[src/rtl/gavgunpool.sv]
// Global-average unpooling: expands each accepted sample into POOL_SIZE output beats,
// each beat being the sample scaled by 1/POOL_SIZE (SCALE=1) or passed through (SCALE=0).
module gavgunpool #(
    parameter int unsigned DATA_WIDTH = 12,
    parameter int unsigned POOL_SIZE  = 256,
    parameter int unsigned SCALE      = 1
) (
    input  logic                          clk,
    input  logic                          rst,
    output logic                          gavgunpool_ready_in,
    input  logic                          gavgunpool_valid_in,
    input  logic [DATA_WIDTH-1:0]         gavgunpool_data_in,
    input  logic                          gavgunpool_ready_out,
    output logic                          gavgunpool_valid_out,
    output logic [DATA_WIDTH-1:0]         gavgunpool_data_out,
    output logic                          gavgunpool_last_out,
    output logic [$clog2(POOL_SIZE)-1:0]  gavgunpool_index_out
);

    localparam int unsigned IDX_W = $clog2(POOL_SIZE);
    localparam logic [IDX_W-1:0] LAST_IDX = IDX_W'(POOL_SIZE - 1);

    typedef enum logic {
        S_IDLE = 1'b0,
        S_EMIT = 1'b1
    } state_t;

    state_t                r_state;
    state_t                w_state_nxt;
    logic [DATA_WIDTH-1:0] r_data;
    logic [DATA_WIDTH-1:0] w_data_nxt;
    logic [DATA_WIDTH-1:0] w_scaled;
    logic [IDX_W-1:0]      r_index;
    logic [IDX_W-1:0]      w_index_nxt;
    logic                  w_valid;
    logic                  w_last;
    logic                  w_out_hs;
    logic                  w_in_hs;
    logic                  w_ready_in;

    // Scaling is a pure shift because POOL_SIZE is a power of two; truncates toward zero.
    generate
        if (SCALE != 0) begin : g_scale
            assign w_scaled = gavgunpool_data_in >> IDX_W;
        end else begin : g_pass
            assign w_scaled = gavgunpool_data_in;
        end
    endgenerate

    assign w_valid    = (r_state == S_EMIT);
    assign w_last     = w_valid && (r_index == LAST_IDX);
    assign w_out_hs   = w_valid && gavgunpool_ready_out;
    // Accepting on the final-beat handshake keeps back-to-back samples bubble-free.
    assign w_ready_in = !rst && (!w_valid || (w_out_hs && w_last));
    assign w_in_hs    = gavgunpool_valid_in && w_ready_in;

    assign gavgunpool_ready_in  = w_ready_in;
    assign gavgunpool_valid_out = w_valid;
    assign gavgunpool_data_out  = r_data;
    assign gavgunpool_last_out  = w_last;
    assign gavgunpool_index_out = r_index;

    // Next-state and datapath update.
    always_comb begin
        w_state_nxt = r_state;
        w_data_nxt  = r_data;
        w_index_nxt = r_index;
        case (r_state)
            S_IDLE: begin
                if (w_in_hs) begin
                    w_data_nxt  = w_scaled;
                    w_index_nxt = '0;
                    w_state_nxt = S_EMIT;
                end
            end
            S_EMIT: begin
                if (w_out_hs) begin
                    if (!w_last) begin
                        w_index_nxt = IDX_W'(r_index + IDX_W'(1));
                    end else if (w_in_hs) begin
                        w_data_nxt  = w_scaled;
                        w_index_nxt = '0;
                    end else begin
                        w_index_nxt = '0;
                        w_state_nxt = S_IDLE;
                    end
                end
            end
            default: begin
                w_state_nxt = S_IDLE;
                w_index_nxt = '0;
            end
        endcase
    end

    // State and datapath registers.
    always_ff @(posedge clk) begin
        if (rst) begin
            r_state <= S_IDLE;
            r_data  <= '0;
            r_index <= '0;
        end else begin
            r_state <= w_state_nxt;
            r_data  <= w_data_nxt;
            r_index <= w_index_nxt;
        end
    end

endmodule

[config.mk]
export PLATFORM = asap7
export DESIGN_NAME = gavgunpool
export DESIGN_NICKNAME = d
export VERILOG_FILES = /design/src/rtl/gavgunpool.sv
export SDC_FILE = /design/constraint.sdc
export NUM_CORES = 1
export LEC_CHECK = 0
export BUFFER_PORTS_ARGS = -buffer_cell BUFx4_ASAP7_75t_R
export CORE_UTILIZATION = 45
export CORNER = BC
export DETAILED_ROUTE_END_ITERATION = 10
export GPL_ROUTABILITY_DRIVEN = 0
export HOLD_SLACK_MARGIN = 2.0
export PLACE_DENSITY = 0.77
export SYNTH_ARGS = -nofsm -noshare
export SYNTH_HDL_FRONTEND = slang
export SYNTH_SLANG_ARGS = --single-unit
[constraint.sdc]
# times in ps, capacitances in fF
create_clock -name clk -period 430 [get_ports clk]
set_clock_uncertainty 15 [all_clocks]
set_input_delay 64.5 -clock clk [delete_from_list [all_inputs] [get_ports clk]]
set_output_delay 64.5 -clock clk [all_outputs]
set_load 5 [all_outputs]
==> impl_metrics.py, run 1 <==
metrics = {
    "final_layout": {
        "fin_cells": 149,
        "synthToLayoutAreaGrowth_pct": 28.8,
        "n_fill_cell": 139,
        "fin_nets": 132,
        "final_util": 0.615,
        "drive_gt1_frac": 0.374,
        "diodes": 0,
        "multi_input_area_um2": 5.04,
        "register_area_um2": 3.79,
    },
    "min_path": {
        "hold_depth": 1,
        "min_path_type": "reg2reg",
        "whs_endpoint": "gavgunpool_index_out[7]$_SDFFE_PP0P_",
        "hp-start": "gavgunpool_index_out[7]$_SDFFE_PP0P_",
    },
    "drt": {
        "ant_nets": 0,
        "wl_m2_um": 73,
        "detail_route.wl_per_cell_um": 1.38,
        "m3WireLength_um": 91,
        "vias": 861,
        "drt_iter0_drc": 28,
        "drc": 0,
        "wl_m4_um": 16,
        "firstDrtPassIters": 2,
        "vias_per_cell": 5.78,
        "drt-total-wl_um": 206,
    },
    "setup_path": {
        "crit_buf_inv": 1,
        "cpLargestDelayFamily": "simple AND/OR/NAND/NOR gates",
        "r2r-end": "gavgunpool_data_out[3]$_SDFFE_PP0P_",
        "cp-end-kind": "output pin",
        "worstPathRequired_ps": 351,
        "regToRegStartpoint": "gavgunpool_index_out[0]$_SDFFE_PP0P_",
        "regToRegSetupSlack_ps": 226,
        "cp_slowest_stage_delay_ps": 50,
        "crit_type": "reg2out",
        "worstPathCellList": "OR4x2, NOR2x1, AO21x1, AND2x2, BUFx4",
        "crit_slowest_cell": "DFFHQNx1",
        "crit_fanout": 8,
        "critPathLaunchType": "register",
        "ff2ff_path_depth": 4,
        "critPathArrivalTime_ps": 195,
    },
    "sta": {
        "period_minus_slack_ps": 274,
        "finalCritPeriodShare": 0.638,
        "final_max_slew_viol_count": 0,
        "setup_violations": 0,
        "relSlewSlack": 0.839,
        "finalHoldViolCount": 0,
        "setup_tns_ps": 0,
        "rsz0062_at_grt": "no",
        "tightest_slew_ps": 51.5,
        "fmax_mhz": 3640,
        "holdWs_ps": 26.9,
    },
    "place": {
        "dp_cells": 145,
        "dpl.hpwl_um": 168,
        "port-buffer-count": 22,
    },
    "power": {
        "finalPower_mw": 0.0961,
        "power.leakage_nw": 8.03,
        "power_density_nw_per_um2": 7090,
        "peakVddDrop_v": 0.00209,
    },
    "status": {
        "status": "completed",
    },
    "clock_tree": {
        "htreeDepth": 1,
        "cts-root-buf": "BUFx2",
        "clk_latency_ps": 31,
        "clk_path_buf_depth": 2,
        "cts_tree": "built",
        "path_clk_slew_ps": 18,
        "clkSinkCount": 13,
        "hold_buffers": 0,
        "numCtsBuffers": 3,
        "cts_setup_buffers": 0,
        "cts_resized": 0,
    },
    "logic_synthesis": {
        "syn-cell-area_um2": 10.5,
        "synth_area_per_cell_um2": 0.113,
        "yosys_register_bits": 13,
        "synthCells": 93,
        "async_reset_ff_frac": 0,
        "ys_seq_area_frac": 0.360,
        "synth_warnings": 1,
        "synth-main-ff-cell": "DFFHQNx1",
        "yosys.cell_types.count": 22,
    },
    "global_route": {
        "grt_pass1_wl_um": 342,
        "grt_overflow": 0,
        "grt_max_degree": 9,
        "grt_usage": 0.0593,
        "grt_pass1_vias": 854,
    },
    "die": {
        "core_area_um2": 22.1,
        "io_pins": 39,
        "die_y_um": 6.84,
        "fp-row-count": 17,
        "die_area_um2": 46.7,
        "fp.dieW_um": 6.84,
        "start_util": 0.477,
    },
    "flow_run": {
        "max_cap_violations": 0,
    },
}
## registers in the layout, indices dropped and copies added (netlist names)
register              count
gavgunpool_index_out      8
gavgunpool_data_out       4
gavgunpool_valid_out      1
## kinds of logic (layout without fill, tap and decap cells)
kind of cell,after synthesis,after routing,synth area share
simple gates,25,25,0.224
flops,13,13,0.360
other cells,1,8,0.00416
compound gates,24,24,0.255
buf+inv,30,45,0.157
## cells in the mapped netlist, types with 2 or more instances
master,count,area [µm²]
AND2x2,2,0.175
AND3x1,4,0.350
AND4x1,4,0.408
AO21x1,2,0.175
AO21x2,4,0.408
AO221x1,2,0.292
AOI21x1,7,0.816
BUFx2,11,0.802
DFFHQNx1,13,3.79
INVx1,18,0.787
NAND2x1,2,0.175
NOR2x1,2,0.175
OA211x2,4,0.467
OA21x2,4,0.408
OR3x1,6,0.525
OR5x1,2,0.233
## cell type report
type | count | area share
Clock buffer | 4 | 0.0215
Inverter | 19 | 0.0624
Multi-Input combinational cell | 49 | 0.372
Sequential cell | 13 | 0.280
Tap cell | 34 | 0.0731
Tie cell | 8 | 0.0258
Timing Repair Buffer | 22 | 0.166
## cells in the final DEF, fill, tap and decap left out, drive strengths merged
cell and n:
DFFHQN 13, AND2 2, OR4 2, AO21 6
OA21 4, TIELO 8, AOI21 7, AND4 4
NOR2 2, AND3 4, OA211 4, OR3 7
INV 19, OAI21 1, AO221 2, BUF 26
OR5 2, NAND2 2
## through the flow
stage / setup WS (ps) / cell area, µm²
global route: 148 / 13.6
detailed placement: 194 / 13.3
finish: 156 / 13.6
floorplan: 214 / 10.8
global placement: 194 / 13.3
CTS: 156 / 13.6
## report_power, final
group	total [mW]	internal, mW	switching (mW)
logic	0.0203	0.00812	0.0122
registers	0.0485	0.0472	0.00132
clock network	0.0273	0.0124	0.0149
total	0.0961	0.0677	0.0284
## routing by layer
| layer | global-route usage | vias to the layer above | part of all wire |
|---|---|---|---|
| M1 | - | 344 | - |
| M2 | 0.119 | 434 | 0.35 |
| M3 | 0.106 | 57 | 0.44 |
| M4 | 0.0172 | 26 | 0.078 |
| M5 | 0.0517 | 0 | 0.12 |
| M6 | 0 | 0 | 0 |
| M7 | 0 | - | 0 |
## worst max-delay path by stage
stage | startpoint | end | cells after the start
after floorplan | gavgunpool_index_out[0]$_SDFFE_PP0P_ | gavgunpool_ready_in | 4
after global placement | gavgunpool_index_out[0]$_SDFFE_PP0P_ | gavgunpool_ready_in | 5
after detailed placement | gavgunpool_index_out[0]$_SDFFE_PP0P_ | gavgunpool_ready_in | 5
after CTS | gavgunpool_index_out[0]$_SDFFE_PP0P_ | gavgunpool_ready_in | 5
after global routing | gavgunpool_index_out[0]$_SDFFE_PP0P_ | gavgunpool_ready_in | 5
final | gavgunpool_index_out[0]$_SDFFE_PP0P_ | gavgunpool_ready_in | 5
No activity file was read; power rests on OpenSTA's default activity.
==> run 2: changes to the inputs <==
CORE_UTILIZATION = 42   (was 45)
PLACE_DENSITY = 0.76   (was 0.77)
clock period = 231 ps   (was 430 ps; I/O delays follow)
==> run 2 against run 1 <==
  * Final cell count grew 6.0%
  * Clock-buffer cell count did not move
  * Register-to-register slack worse by 220 ps
  * Worst hold slack worse by 19 ps
  * Non-clock buffer count increased by 7
  * Sequential share of layout area shrank 1.5 points
  * Final area rose by 5.5%
  * Critical path type unchanged
==> impl_metrics.py, run 2 (same netlist as run 1, synthesis figures left out) <==
metrics = {
    "clock_tree": {
        "path_clk_slew_ps": 18,
        "clk_path_buf_depth": 2,
        "clkSinkCount": 13,
        "cts_tree": "built",
        "cts-root-buf": "BUFx2",
        "numCtsBuffers": 3,
        "htreeDepth": 1,
        "clk_latency_ps": 31,
    },
    "die": {
        "start_util": 0.436,
        "io_pins": 39,
        "fp.dieW_um": 7.01,
        "die_y_um": 7.01,
        "core_area_um2": 24.1,
        "die_area_um2": 49.1,
        "fp-row-count": 18,
    },
    "setup_path": {
        "regToRegStartpoint": "gavgunpool_index_out[0]$_SDFFE_PP0P_",
        "r2r-end": "gavgunpool_data_out[3]$_SDFFE_PP0P_",
        "cp-end-kind": "output pin",
        "worstPathRequired_ps": 181,
        "crit_path_end": "gavgunpool_last_out",
        "crit_fanout": 5,
        "regToRegSetupSlack_ps": 8,
        "critPathArrivalTime_ps": 175,
        "critPathLaunchType": "register",
        "startpoint": "gavgunpool_index_out[0]$_SDFFE_PP0P_",
        "ff2ff_path_depth": 6,
        "crit_type": "reg2out",
    },
    "sta": {
        "fmax_mhz": 4440,
        "tightest_slew_ps": 51.1,
        "finalHoldViolCount": 0,
        "holdWs_ps": 8.40,
        "relSlewSlack": 0.840,
        "setup_tns_ps": 0,
        "final_max_slew_viol_count": 0,
        "period_minus_slack_ps": 225,
        "finalCritPeriodShare": 0.975,
        "setup_violations": 0,
    },
    "drt": {
        "drc": 0,
        "vias_per_cell": 5.47,
        "vias": 864,
        "drt-total-wl_um": 209,
        "wl_m4_um": 12,
        "detail_route.wl_per_cell_um": 1.32,
        "m3WireLength_um": 100,
        "drt_iter0_drc": 12,
        "firstDrtPassIters": 2,
        "wl_m2_um": 80,
        "ant_nets": 0,
    },
    "min_path": {
        "min_path_type": "in2reg",
        "hp-start": "gavgunpool_data_in[8]",
    },
    "place": {
        "placed_area_um2": 13.4,
        "port-buffer-count": 22,
        "dpl.hpwl_um": 165,
    },
    "final_layout": {
        "finalInstanceArea_um2": 14.3,
        "most-common-layout-cells": "BUFx4, INVx1, DFFHQNx1",
        "drive_gt1_frac": 0.410,
        "largest_reg_flops": 8,
        "synthToLayoutAreaGrowth_pct": 35.9,
        "fin_nets": 139,
        "diodes": 0,
        "n_fill_cell": 143,
        "final_common_cell": "BUFx4",
    },
    "power": {
        "power.leakage_nw": 9.07,
        "power_density_nw_per_um2": 12700,
        "finalPower_mw": 0.182,
        "peakVddDrop_v": 0.00495,
    },
    "global_route": {
        "grt_max_degree": 9,
        "grt_pass1_vias": 817,
        "grt_usage": 0.0550,
        "grt_pass1_wl_um": 344,
        "grt_overflow": 0,
    },
    "status": {
        "status": "completed",
    },
    "flow_run": {
        "max_cap_violations": 0,
    },
}
==> run 2: worst min-delay path by stage <==
| stage | endpoint | cells after the start | slack [ps] |
|---|---|---|---|
| global placement | gavgunpool_index_out[7]$_SDFFE_PP0P_ | 1 | 26 |
| global route | gavgunpool_data_out[0]$_SDFFE_PP0P_ | 2 | 7 |
| finish | gavgunpool_data_out[0]$_SDFFE_PP0P_ | 2 | 8 |
| CTS | gavgunpool_data_out[0]$_SDFFE_PP0P_ | 2 | 8 |
| detailed placement | gavgunpool_index_out[7]$_SDFFE_PP0P_ | 1 | 26 |
| floorplan | gavgunpool_index_out[7]$_SDFFE_PP0P_ | 1 | 24 |
==> run 2: through the flow <==
step / cells / worst slack, ps / utilization
2_1_floorplan: 100 / 36.4 / -
3_3_place_gp: 148 / 24.8 / 0.556
3_5_place_dp: 148 / 25.1 / 0.556
4_1_cts: 156 / 0.0375 / 0.582
5_1_grt: 158 / -0.0936 / 0.592
6_report: 158 / 5.87 / 0.592
==> run 2: repair_timing <==
action,in CTS,in global routing
gates cloned,0,0
endpoints found under the hold margin,3,0
setup endpoints to repair,1,2
resized for setup,0,4
hold buffers,1,0
pin swaps,2,4
setup buffers,3,2
==> run 2: cell type report <==
class / instances / area, µm² / share of cell area
timing repair buffer: 29 / 2.93 / 0.205
sequential: 13 / 3.79 / 0.265
clock buffer: 4 / 0.292 / 0.0204
multi-input combinational: 49 / 5.04 / 0.353
tap: 36 / 1.05 / 0.0734
tie: 8 / 0.350 / 0.0245
inverter: 19 / 0.846 / 0.0591
==> run 2: per-layer routing <==
metal,up-vias,global-route usage,share of wire
M2,427,0.110,0.38
M5,0,0.0405,0.077
M7,-,0,0
M4,26,0.0177,0.057
M3,53,0.103,0.48
M1,358,-,-
M6,0,0,0
==> run 2: worst max-delay path, stage by stage (launching register included) <==
cell      delay, ps
DFFHQNx1         48
OR4x2            37
BUFx3            16
OR3x1            20
INVx1             9
BUFx6f           14
==> run 2: report_power, final <==
part	internal [mW]	total (mW)	switching, mW	leakage [nW]
Combinational	0.0167	0.0398	0.0231	6.77
Sequential	0.0879	0.0903	0.00235	2.13
Clock	0.0230	0.0516	0.0285	0.174
